`src/rtl/psg_mix_scheduler.sv`:
```
// PSG mixer: time-shares one attenuation ROM across all channels per sample tick
// and sums the attenuated outputs. Optional `PSG_MIX_SKIP_IDLE_EN skips ROM reads for silent slots.
module psg_mix_scheduler #(
  parameter int unsigned NUM_CH   = 4,
  parameter int unsigned LUT_W    = 8,
  parameter int unsigned SAMPLE_W = LUT_W + $clog2(NUM_CH)
) (
  input  logic                  clk,
  input  logic                  reset_n,
  input  logic                  sample_tick,
  input  logic [NUM_CH-1:0]     tone_out,
  input  logic [4*NUM_CH-1:0]   atten,
  output logic                  lut_rd,
  output logic [3:0]            lut_addr,
  input  logic [LUT_W-1:0]      lut_data,
  output logic [SAMPLE_W-1:0]   sample,
  output logic                  sample_valid,
  output logic                  busy,
  output logic                  overrun,
  input  logic                  overrun_clr
);

  localparam int unsigned IDX_W = (NUM_CH > 1) ? $clog2(NUM_CH) : 1;
  localparam logic [IDX_W-1:0] LastIdx = IDX_W'(NUM_CH - 1);

  typedef enum logic [1:0] {StIdle, StFetch, StAccum} state_e;

  state_e                state;
  logic [NUM_CH-1:0]     shadow_tone;
  logic [4*NUM_CH-1:0]   shadow_atten;
  logic [IDX_W-1:0]      idx;
  logic [IDX_W-1:0]      idx_nxt;
  logic [SAMPLE_W-1:0]   acc;
  logic [SAMPLE_W-1:0]   acc_sum;
  logic [LUT_W-1:0]      term;
  logic [3:0]            cur_atten;
  logic [3:0]            nxt_atten;
  logic                  first_rd;
  logic                  nxt_rd;

  always_comb begin
    idx_nxt   = idx + 1'b1;
    cur_atten = shadow_atten[4*idx +: 4];
    nxt_atten = shadow_atten[4*idx_nxt +: 4];
    // Attenuation 15 is a hard mute regardless of the ROM contents.
    term      = (shadow_tone[idx] && (cur_atten != 4'd15)) ? lut_data : '0;
    acc_sum   = acc + SAMPLE_W'(term);
`ifdef PSG_MIX_SKIP_IDLE_EN
    first_rd  = tone_out[0] && (atten[3:0] != 4'd15);
    nxt_rd    = shadow_tone[idx_nxt] && (nxt_atten != 4'd15);
`else
    first_rd  = 1'b1;
    nxt_rd    = 1'b1;
`endif
  end

  // Read strobe/address are registered one state early so they line up with FETCH.
  always_ff @(posedge clk) begin
    if (!reset_n) begin
      state        <= StIdle;
      idx          <= '0;
      acc          <= '0;
      shadow_tone  <= '0;
      shadow_atten <= '0;
      sample       <= '0;
      sample_valid <= 1'b0;
      busy         <= 1'b0;
      overrun      <= 1'b0;
      lut_rd       <= 1'b0;
      lut_addr     <= 4'd0;
    end else begin
      sample_valid <= 1'b0;
      lut_rd       <= 1'b0;
      lut_addr     <= 4'd0;

      if (sample_tick && busy) begin
        overrun <= 1'b1;
      end else if (overrun_clr) begin
        overrun <= 1'b0;
      end

      unique case (state)
        StIdle: begin
          if (sample_tick) begin
            shadow_tone  <= tone_out;
            shadow_atten <= atten;
            acc          <= '0;
            idx          <= '0;
            busy         <= 1'b1;
            state        <= StFetch;
            if (first_rd) begin
              lut_rd   <= 1'b1;
              lut_addr <= atten[3:0];
            end
          end
        end
        StFetch: begin
          state <= StAccum;
        end
        StAccum: begin
          acc <= acc_sum;
          if (idx == LastIdx) begin
            sample       <= acc_sum;
            sample_valid <= 1'b1;
            busy         <= 1'b0;
            state        <= StIdle;
          end else begin
            idx   <= idx_nxt;
            state <= StFetch;
            if (nxt_rd) begin
              lut_rd   <= 1'b1;
              lut_addr <= nxt_atten;
            end
          end
        end
        default: begin
          state <= StIdle;
          busy  <= 1'b0;
        end
      endcase
    end
  end

endmodule
```
`config.mk`:
```
export PLATFORM = asap7
export DESIGN_NAME = psg_mix_scheduler
export DESIGN_NICKNAME = d
export VERILOG_FILES = /design/src/rtl/psg_mix_scheduler.sv
export SDC_FILE = /design/constraint.sdc
export NUM_CORES = 1
export LEC_CHECK = 0
export BUFFER_PORTS_ARGS = -buffer_cell BUFx2_ASAP7_75t_R
export CORE_ASPECT_RATIO = 1.1
export CORE_MARGIN = 1
export CORE_UTILIZATION = 55
export CORNER = TC
export DETAILED_ROUTE_END_ITERATION = 8
export PLACE_DENSITY_LB_ADDON = 0.12
export SETUP_SLACK_MARGIN = 10.0
export SLEW_MARGIN = 20
export SYNTH_ARGS = -nofsm -noshare
export SYNTH_HDL_FRONTEND = slang
export SYNTH_SLANG_ARGS = --single-unit
```
`constraint.sdc`:
```
# times in ps, capacitances in fF
create_clock -name clk -period 596 [get_ports clk]
set_input_delay 119.2 -clock clk [delete_from_list [all_inputs] [get_ports clk]]
set_output_delay 119.2 -clock clk [all_outputs]
set_load 1 [all_outputs]
```
* Word level (Yosys, flattened, before mapping) *
Cells that the tools add are included.

word-level totals
  register bits = 52
  latch bits = 0
  memory bits (writable) = 0
  bits in read-only memories = 0
  bits of input ports = 32
  output and inout port bits = 18
  logic and storage cells = 58
  memories = 0

operators by class
  add/sub/neg operators = 2
  multipliers = 0
  div/mod/pow operators = 0
  $lt $le $gt $ge = 1
  equality and inequality tests = 7
  shift-type cells = 2
  mux-type cells = 23
  bitwise operators = 1
  reductions and logical operators = 11

operators with widths
  kind                                                number
  indexed part select 16 x 5 -> 4 bit                 2
  one-hot mux 10 bit (2 select lines)                 1
  adder 10 x 8 -> 10 bit                              1
  two-way mux 10 bit                                  1
  two-way mux 1 bit                                   9
  two-way mux 4 bit                                   2
  two-way mux 8 bit                                   1
  one-hot mux 4 bit (2 select lines)                  1
  AND reduction 2 bit                                 4
  two-way mux 2 bit                                   3
  inequality test 2 bit, second input constant        3
  one-hot mux 2 bit (3 select lines)                  1
  AND reduction 3 bit                                 2
  == test 2 bit, second input constant                2
  inequality test 4 bit, second input constant        1
  one-hot mux 2 bit (2 select lines)                  1
  nonzero test 2 bit                                  2
  < comparator 2 x 3 -> 1 bit, second input constant  1
  one-hot mux 1 bit (3 select lines)                  1
  adder 2 x 1 -> 2 bit, second input constant         1
  binary-select mux 1 bit (select 2 bit)              1
  == test 2 x 1 -> 1 bit, second input constant       1
  logical AND 1 bit                                   2
  zero test 2 bit                                     1
  2 further kinds                                     2

* Logic depth before layout (Yosys ltp) *
Gate-level depths: netlist (run 1).

  word-level depth = 6
  gate-level depth with buffers = 10
  gate-level depth less buffers = 8

* Worst setup path after synthesis (run 1) *
No wires, ideal clock.

  path kind = register -> register
  start point = register idx[1]
  end point = register acc[9]
  library setup time = 19.9 ps
  arrival = 335.6 ps
  data required time = 576.1 ps
  setup slack = 240.6 ps
  cell stages (with the launch flop) = 10
  buffers on the path = 1
  period minus slack after synthesis = 355.4 ps
  path through = DFFHQNx1 -> INVx1 -> OA211x2 -> OR2x2 -> AND5x1 -> OA211x2 -> AO22x2 -> BUFx6f -> AND4x1 -> OA31x2

on the way
  cells in the longest elaborated chain, start to end = 6
  elaborated cells on any way between the ends = 8
  those cells by class = add/sub: 1; eq/ne: 1; shift: 1; mux: 4; reduce/logical: 1

RTL lines
  item                                                                                                  RTL line  RTL
  start: declaration                                                                                    31        logic [IDX_W-1:0] idx;
  start signal: assignment                                                                              108       idx <= idx_nxt;
  indexed part select 16 x 5 -> 4 bit / binary-select mux 1 bit (select 2 bit) (equally long branches)  43, 46
  inequality test 4 bit / two-way mux 1 bit (equally long branches)                                     46        term = (shadow_tone[idx] && (cur_atten != 4'd15)) ? lut_data : '0;
  logical AND 1 bit *                                                                                   46
  two-way mux 8 bit *                                                                                   46
  adder 10 x 8 -> 10 bit *                                                                              47        acc_sum = acc + SAMPLE_W'(term);
  one-hot mux 10 bit (2 select lines) *                                                                 82        unique case (state)
  end signal: assignment                                                                                101       acc <= acc_sum;
  end: declaration                                                                                      33        logic [SAMPLE_W-1:0] acc;

Mark *: on every way between the ends. The rest lies on a longest branch, timed or not. The select of a mux whose other input is x is not followed.
A chain may end at the register's enable or synchronous reset.

* Final worst setup path (run 1) *
  start point = register idx[0]
  end point = register sample[7]

on the way
  cells in the longest elaborated chain, start to end = 5
  elaborated cells on any way between the ends = 9
  those cells by class = add/sub: 1; eq/ne: 2; shift: 1; mux: 3; reduce/logical: 2

RTL lines
  item                                                                                                  RTL line  RTL
  indexed part select 16 x 5 -> 4 bit / binary-select mux 1 bit (select 2 bit) (equally long branches)  43, 46
  inequality test 4 bit / two-way mux 1 bit (equally long branches)                                     46
  logical AND 1 bit                                                                                     46
  two-way mux 8 bit                                                                                     46
  adder 10 x 8 -> 10 bit                                                                                47
  end signal: assignment                                                                                103       sample <= acc_sum;
  end: declaration                                                                                      16        output logic [SAMPLE_W-1:0] sample,

Parallel ways exist; a longest one is shown, timed or not. The select of a mux whose other input is x is not followed.

==> results of run 1 <==
cell usage after synthesis (all sizes together):
master,count,area [sq um]
OAI22,2,0.292
AO211,1,0.233
AND3,18,1.57
AND4,7,0.714
AOI22,1,0.146
AOI21,3,0.350
AND2,18,1.57
OA21,15,1.53
INV,40,1.78
OR5,3,0.350
OR2,9,0.787
NOR2,5,0.437
OA31,5,1.09
AO22,1,0.146
OR3,7,0.612
AOI211,1,0.175
OA22,2,0.292
AO31,1,0.233
NAND2,31,2.71
AND5,3,0.350
AO32,11,1.28
XOR2,1,0.160
AO21,12,1.06
BUF,19,1.53
XNOR2,16,2.58
DFFHQN,52,15.2
OAI21,3,0.350
OR4,5,0.510
OA211,38,4.43
MAJ,3,0.394
flip-flops by register name (all words and copies together) (netlist names):
| name | count |
|---|---|
| shadow_atten | 16 |
| idx | 2 |
| lut_rd | 1 |
| lut_addr | 4 |
| sample_valid | 1 |
| busy | 1 |
| state | 2 |
| overrun | 1 |
| sample | 10 |
| acc | 10 |
| shadow_tone | 4 |
power by group through the flow:
stage / registers [mW] / clock network [mW] / logic, mW
floorplan: 0.117 / 0 / 0.0311
CTS: 0.114 / 0.0636 / 0.0375
detailed placement: 0.118 / 0 / 0.0374
finish: 0.114 / 0.0627 / 0.0376
global route: 0.114 / 0.0664 / 0.0393
global placement: 0.118 / 0 / 0.0372
metrics by stage:
| stage | setup WS [ps] | hold WS, ps |
|---|---|---|
| after global routing | 134 | 70.9 |
| final | 148 | 68.1 |
| after global placement | 162 | 66.3 |
| after floorplan | 241 | 64.6 |
| after detailed placement | 156 | 68.7 |
| after CTS | 151 | 67.8 |
cells by family (layout without fill, tap and decap cells):
logic type / count (synthesis) / in the layout
buf+inv: 59 / 98
fa+ha+maj: 3 / 3
simple gates: 106 / 106
xor+xnor: 17 / 17
flops: 52 / 52
compound gates: 96 / 96
per-layer routing:
metal	GRT usage, %	up-vias
M1	-	1254
M2	18.1	1636
M3	19.0	181
M4	2.53	30
M5	2.36	0
M6	0	0
M7	0	-
final cells by class:
| cell class | instances | share of cell area, % |
|---|---|---|
| Inverter | 40 | 3.71 |
| Sequential cell | 52 | 31.7 |
| Tap cell | 66 | 4.02 |
| Multi-Input combinational cell | 222 | 50.9 |
| Timing Repair Buffer | 50 | 7.64 |
| Clock buffer | 8 | 2.07 |
worst register-to-register path, stage delays in order, from the launching register on:
cell	delay, ps
DFFHQNx1	117
INVx3	37
OR5x1	56
AO21x2	35
AND3x1	44
OA211x2	56
AO211x2	32
NAND2x1	16
AND5x1	41
worst max path at each step:
| stage | to | slack (ps) |
|---|---|---|
| floorplan | acc[9] | 241 |
| global placement | acc[9] | 162 |
| CTS | sample[7] | 151 |
| global route | acc[9] | 134 |
| detailed placement | acc[9] | 156 |
| finish | sample[7] | 148 |
==> reports/qor.yml, run 1 <==
cts_tree: "built"
ant_nets: 0
routed_wl_um: 827
r2r_end: "sample[7]"
synthAdderAreaFrac_pct: 0.919
status: "finished clean"
power_frac_comb_pct: 17.6
ctsHoldBuffers: 0
cp-start-kind: "flip-flop"
multi_input_area_sq_um: 24.4
num-fill-cells: 432
synth_simple_gate_area_share_pct: 22.5
critPathKind: "flip-flop to flip-flop"
wl_m3_um: 430
final_util_pct: 64.2
p_sw_share_pct: 26.1
grt_pass1_wl_um: 1330
fin_tns_setup_ps: 0
fin_nets: 403
io_pins: 50
yosysSeqAreaShare_pct: 35.4
cp.required_ps: 639
r2r_slack_ps: 148
slew_headroom_pct: 48.2
dr_wl_m4_um: 66
p_total_mw: 0.214
setup_violations: 0
grt_pass1_vias: 2887
synthXorXnorAreaFrac_pct: 6.40
synth_comb_area_leader: "compound AO/OA/AOI/OAI gates"
finClkSkew_ps: 5.80
drc: 0
layout_common_cells: "BUFx2 (55), DFFHQNx1 (52), INVx1 (39)"
cp.depth: 8
whs_endpoint: "state[1]"
die_h_um: 11.3
dp.cells: 430
crit_family: "simple AND/OR/NAND/NOR gates"
clock-sinks: 52
maxClockFrequency_ghz: 2.23
arrival_ps: 491
crit_start: "idx[0]"
h-tree-depth: 2
die_area_sq_um: 117
synth_compound_gate_area_share_pct: 27.1
ys_warn_count: 1
top_layer_used: "M5"
tightest_slew_ps: 166
worst-r2r-cell-count: 8
area_growth_pct: 11.8
dp_hpwl_um: 616
worst_setup_path_end_kind: "flip-flop"
drtPass1Iterations: 3
grt_max_degree: 57
path_buf_inv: 1
clock-root-buffer: "BUFx2"
drive_gt1_share_pct: 45.4
max-vdd-ir-drop_uv: 1420
hp-start: "state[1]"
wl_per_cell_um: 1.89
core_sq_um: 74.6
route.vias.total: 3101
slew_violations: 0
syn_area_per_cell_sq_um: 0.129
synth_cell_types: 34
seq_power_share_pct: 53.1
cts_resized: 0
hp-class: "flip-flop to flip-flop"
track_usage_pct: 8.71
layout_min_cycle_time_ps: 448
wl_m2_um: 305
critPathMaxFanout: 17
p_per_area_mw_per_mm2: 4470
clock_latency_ps: 59
r2r_start: "idx[0]"
drt_iter0_markers: 88
place_congestion: 0.631
initial_utilization_pct: 57.5
finalNonFillerCells: 438
max_stage_delay_ps: 117
cap_violations: 0
crit_slowest_cell: "DFFHQNx1"
synthCells: 333
final_common_cell: "BUFx2"
avgViaCountPerCell: 7.08
portBuffers: 49
cts_inserted_buffers: 5
worstPathCellList: "INVx3, OR5x1, AO21x2, AND3x1, OA211x2, AO211x2, NAND2x1, AND5x1"
finalInstanceArea_sq_um: 47.9
synth_fp_nets: 365
hold_path_depth: 1
placementRows: 33
min_period_over_period_pct: 75.2
p_clk_share_pct: 29.3
p_int_mw: 0.158
hold_violations: 0
grt_setup_unrepaired: "false"
cts_setup_buffers: 0
cts_buffer_depth: 2
clkTransAtPathRegs_ps: 46
p_leak_nw: 44.2
diodes: 0
p_sw_mw: 0.0557
seqCellArea_sq_um: 15.2
synth.ff_latch_count: 52
postPlaceCellArea_sq_um: 46.9
synth.cell_area_sq_um: 42.9
grt-ovfl-total: 0
die_x_um: 10.4
Power figures use the tool's default switching activity.
==> run 2: changes to the inputs <==
CORE_UTILIZATION = 52   (was 55)
clock period = 380 ps   (was 596 ps; I/O delays follow)
==> reports/qor.yml, run 2 (synthesis results as in run 1) <==
status: "finished clean"  # unchanged
critPathMaxFanout: 7  # was 17
num-fill-cells: 445  # was 432
cp-start-kind: "flip-flop"  # unchanged
fin_tns_setup_ps: 0  # unchanged
ant_nets: 0  # unchanged
die_area_sq_um: 123  # was 117 sq um
p_per_area_mw_per_mm2: 6380  # was 4470 mW/mm^2
setup_violations: 0  # unchanged
wl_per_cell_um: 1.81  # was 1.89 um
largest-register: "shadow_atten"  # unchanged
largest_register_ffs: 16  # unchanged
finClkSkew_ps: 6.92  # was 5.80 ps
place_congestion: 0.630  # was 0.631
diodes: 0  # unchanged
ctsHoldBuffers: 0  # unchanged
tightest_slew_ps: 127  # was 166 ps
r2r_end: "acc[9]"  # was sample[7]
core_sq_um: 78.8  # was 74.6 sq um
dp_hpwl_um: 619  # was 616 um
r2r_slack_ps: 15  # was 148 ps
slew_headroom_pct: 60.2  # was 48.2%
grt_pass1_wl_um: 1330  # about the same
cts_tree: "built"  # unchanged
maxClockFrequency_ghz: 2.74  # was 2.23 GHz
clock-sinks: 52  # unchanged
drtPass1Iterations: 4  # was 3
portBuffers: 49  # unchanged
clock_latency_ps: 59  # about the same
p_leak_nw: 47.9  # was 44.2 nW
final_common_cell: "BUFx2"  # unchanged
critPathKind: "flip-flop to flip-flop"  # unchanged
top_regs: "shadow_atten: 16 flops, acc: 10 flops, sample: 10 flops"  # unchanged
grt-ovfl-total: 0  # unchanged
area_growth_pct: 16.4  # was 11.8%
hp-class: "input pin to flip-flop"  # was flip-flop to flip-flop
fin_nets: 422  # was 403
endpoint: "acc[9]"  # was sample[7]
worst_setup_path_end_kind: "flip-flop"  # unchanged
die_x_um: 10.7  # was 10.4 um
r2r_start: "idx[0]"  # unchanged
io_pins: 50  # unchanged
die_h_um: 11.5  # was 11.3 um
drive_gt1_share_pct: 48.6  # was 45.4%
route.vias.total: 3252  # was 3,101
cts_buffer_depth: 2  # unchanged
drt_iter0_markers: 95  # was 88
worst-r2r-cell-count: 9  # was 8
cts_inserted_buffers: 5  # unchanged
hold_violations: 0  # unchanged
grt_max_degree: 36  # was 57
h-tree-depth: 2  # unchanged
track_usage_pct: 8.24  # was 8.71%
cp.required_ps: 428  # was 639 ps
grt_setup_unrepaired: "true"  # was false
placementRows: 34  # was 33
layout_common_cells: "BUFx2 (55), DFFHQNx1 (52), INVx1 (39)"  # unchanged
slew_violations: 0  # unchanged
clkTransAtPathRegs_ps: 49  # was 46 ps
avgViaCountPerCell: 7.08  # about the same
cap_violations: 0  # unchanged
final_util_pct: 63.3  # was 64.2%
initial_utilization_pct: 54.4  # was 57.5%
drc: 0  # unchanged
max-vdd-ir-drop_uv: 2600  # was 1420 uV
routed_wl_um: 833  # was 827 um
crit_start: "idx[0]"  # unchanged
arrival_ps: 413  # was 491 ps
layout_min_cycle_time_ps: 365  # was 448 ps
min_period_over_period_pct: 96.2  # was 75.2%
clock-root-buffer: "BUFx2"  # unchanged
grt_pass1_vias: 2988  # was 2,887
==> run 2: critical path, cell delays in order, from the launching register on <==
cell and delay, ps:
DFFHQNx1 69, BUFx6f 28, NAND2x1 11, OA211x2 36
OR2x2 31, AND5x2 44, OA211x2 33, AO22x2 37
AND4x1 35, OA31x2 29
==> run 2: metrics by stage <==
stage	cells	instance area, sq um	total power, mW	hold WS, ps	setup slack (ps)
2_1_floorplan	333	42.9	0.232	64.6	24.6
4_1_cts	453	48.8	0.317	32.1	15.2
3_5_place_dp	439	47.6	0.246	66.6	5.05
3_3_place_gp	439	47.6	0.246	66.0	9.63
6_report	459	49.9	0.318	32.3	14.6
5_1_grt	459	49.9	0.327	30.0	7.03
==> run 2: what timing repair did <==
action                                  4_1_cts  5_1_grt
gates cloned                                  0        1
pin swaps                                     2       10
gates resized for setup                       1        8
endpoints found under the setup margin        6        7
setup buffers                                 6        5
==> run 2: how the worst min path moves through the flow <==
stage              end        start  cells past startpoint
4_1_cts        overrun  overrun_clr                      3
3_3_place_gp   overrun      overrun                      2
6_report       overrun  overrun_clr                      3
5_1_grt        overrun  overrun_clr                      3
3_5_place_dp   overrun         busy                      2
2_1_floorplan  overrun         busy                      2
==> run 2: layout make-up <==
type / count / area, sq um / area share (%)
sequential: 52 / 15.2 / 30.4
timing repair buffer: 69 / 5.48 / 11.0
inverter: 40 / 1.82 / 3.65
clock inverter: 1 / 0.0729 / 0.146
multi-input combinational: 222 / 24.8 / 49.6
clock buffer: 7 / 0.598 / 1.20
tap: 68 / 1.98 / 3.98
==> run 2: power by group <==
part / switching (mW) / leakage [nW] / internal (mW)
Sequential: 0.00605 / 11.6 / 0.171
Clock: 0.0515 / 0.691 / 0.0242
Combinational: 0.0308 / 35.7 / 0.0349
Total: 0.0883 / 47.9 / 0.230
==> run 2: layer usage <==
metal,wire length [um],track usage (%),part of all wire (%),vias up
M7,0,0,0,-
M3,399,16.2,48,206
M6,0,0,0,0
M5,46,3.48,5.5,0
M1,-,-,-,1292
M2,315,18.1,38,1708
M4,73,2.51,8.8,46
==> run 3: changes to the inputs <==
ABC_CLOCK_PERIOD_IN_PS = 380   (was default)
REMOVE_ABC_BUFFERS = 1   (was default)
==> reports/qor.yml, run 3 (synthesis results as in run 1) <==
status: "finished clean"  # unchanged
ant_nets: 0  # unchanged
crit_slowest_cell: "DFFHQNx1"  # unchanged
setup_violations: 0  # unchanged
grt_max_degree: 37  # was 36
routed_wl_um: 816  # was 833 um
portBuffers: 49  # unchanged
r2r_end: "acc[9]"  # unchanged
grt-ovfl-total: 0  # unchanged
critPathMaxFanout: 7  # unchanged
num-fill-cells: 461  # was 445
p_per_area_mw_per_mm2: 6610  # was 6380 mW/mm^2
setup_ws_ps: 17.8  # was 14.6 ps
initial_utilization_pct: 54.4  # unchanged
fin_nets: 417  # was 422
timing.hold.ws_ps: 31.9  # was 32.3 ps
worst_setup_path_end_kind: "flip-flop"  # unchanged
maxClockFrequency_ghz: 2.76  # was 2.74 GHz
p_leak_nw: 47.1  # was 47.9 nW
cts_tree: "built"  # unchanged
grt_pass1_vias: 3012  # was 2,988
finClkSkew_ps: 6.26  # was 6.92 ps
largest-register: "shadow_atten"  # unchanged
critPathKind: "flip-flop to flip-flop"  # unchanged
drive_gt1_share_pct: 47.9  # was 48.6%
final_common_cell: "BUFx2"  # unchanged
slew_violations: 0  # unchanged
place_congestion: 0.578  # was 0.630
hold_violations: 0  # unchanged
layout_min_cycle_time_ps: 362  # was 365 ps
dp_hpwl_um: 603  # was 619 um
whs_endpoint: "overrun"  # unchanged
worstPathCellList: "BUFx3, INVx3, OR5x1, AO21x2, AND5x2, OA211x2, AO22x2, AOI211x1, OA31x2"  # was BUFx6f, NAND2x1, OA211x2, OR2x2, AND5x2, OA211x2, AO22x2, AND4x1, OA31x2
drtPass1Iterations: 4  # unchanged
r2r_slack_ps: 18  # was 15 ps
diodes: 0  # unchanged
clock-sinks: 52  # unchanged
area_growth_pct: 15.4  # was 16.4%
placementRows: 34  # unchanged
clkTransAtPathRegs_ps: 50  # was 49 ps
avgViaCountPerCell: 6.98  # was 7.08
cts_buffer_depth: 2  # unchanged
die_area_sq_um: 123  # unchanged
arrival_ps: 411  # was 413 ps
layout_common_cells: "BUFx2 (54), DFFHQNx1 (52), INVx1 (39)"  # was BUFx2 (55), DFFHQNx1 (52), INVx1 (39)
grt_pass1_wl_um: 1320  # was 1330 um
h-tree-depth: 2  # unchanged
drc: 0  # unchanged
max-vdd-ir-drop_uv: 2080  # was 2600 uV
die_h_um: 11.5  # unchanged
clock_latency_ps: 60  # was 59 ps
hold_path_depth: 3  # unchanged
io_pins: 50  # unchanged
grt_setup_unrepaired: "false"  # was true
hp-start: "overrun_clr"  # unchanged
cp.required_ps: 429  # was 428 ps
drt_iter0_markers: 79  # was 95
largest_register_ffs: 16  # unchanged
multi_input_area_sq_um: 24.7  # was 24.8 sq um
postPlaceCellArea_sq_um: 48.0  # was 47.6 sq um
pre_cts_ws_ps: 2.01  # was 5.05 ps
die_x_um: 10.7  # unchanged
cp-start-kind: "flip-flop"  # unchanged
cts_inserted_buffers: 5  # unchanged
route.vias.total: 3168  # was 3,252
r2r_start: "idx[0]"  # unchanged
cap_violations: 0  # unchanged
worst-r2r-cell-count: 9  # unchanged
top_regs: "shadow_atten: 16 flops, acc: 10 flops, sample: 10 flops"  # unchanged
track_usage_pct: 8.15  # was 8.24%
min_period_over_period_pct: 95.3  # was 96.2%
slew_headroom_pct: 59.3  # was 60.2%
seqCellArea_sq_um: 15.2  # unchanged
wl_per_cell_um: 1.80  # was 1.81 um
finalInstanceArea_sq_um: 49.4  # was 49.9 sq um
hp-class: "input pin to flip-flop"  # unchanged
tightest_slew_ps: 130  # was 127 ps
core_sq_um: 78.8  # unchanged
ctsHoldBuffers: 0  # unchanged
clock-root-buffer: "BUFx2"  # unchanged
max_stage_delay_ps: 66  # was 69 ps
run 3: cell count changes in the layout (fill, tap and decap cells not counted):
cell,delta
BUFx2,-1
AND3x4,-1
BUFx10,+1
BUFx3,-4
AND3x2,+1
BUFx4f,-1
run 3: power breakdown:
part | switching (mW) | internal, mW
combinational | 0.0301 | 0.0335
sequential | 0.00611 | 0.171
clock | 0.0549 | 0.0313
total | 0.0912 | 0.236
run 3: cell type report:
cell class,instances,area share (%)
tap,68,4.01
sequential,52,30.7
timing repair buffer,64,10.2
inverter,40,3.60
multi-input combinational,222,49.9
clock buffer,7,1.39
clock inverter,1,0.236
run 3: timing repair:
action	CTS	global route
gates resized for setup	0	4
setup endpoints to repair	9	6
pin swaps	0	6
setup buffers	1	3
run 3: how the worst max path moves through the flow:
stage	from	to	slack [ps]	depth (start not counted)
2_1_floorplan	idx[0]	sample[9]	-31	8
3_3_place_gp	idx[0]	acc[9]	6	9
3_5_place_dp	idx[0]	acc[9]	2	9
4_1_cts	idx[0]	acc[6]	13	10
5_1_grt	idx[0]	acc[9]	11	9
6_report	idx[0]	acc[9]	18	9
run 3: per-layer routing:
metal	wire length [um]	track usage (%)	up-vias	part of all wire [%]
M1	-	-	1281	-
M2	302	18.0	1668	37
M3	402	16.3	186	49
M4	80	3.01	33	9.8
M5	31	2.48	0	3.8
M6	0	0	0	0
M7	0	0	-	0
run 3: worst max-delay path: cells and delay by family, from the launching register on:
family	cells	cell delay, ps
DFF	1	66
buffers and inverters	2	35
and+or+nand+nor	2	83
AOI/OAI and AO/OA	5	164
run 3: metrics by stage:
| step | utilization [%] | setup TNS [ps] | std cells | total power [mW] |
|---|---|---|---|---|
| 2_1_floorplan | - | -218 | 314 | 0.228 |
| 3_3_place_gp | 60.8 | 0 | 442 | 0.246 |
| 3_5_place_dp | 60.8 | 0 | 442 | 0.247 |
| 4_1_cts | 62.0 | 0 | 451 | 0.327 |
| 5_1_grt | 62.7 | 0 | 454 | 0.337 |
| 6_report | 62.7 | 0 | 454 | 0.327 |
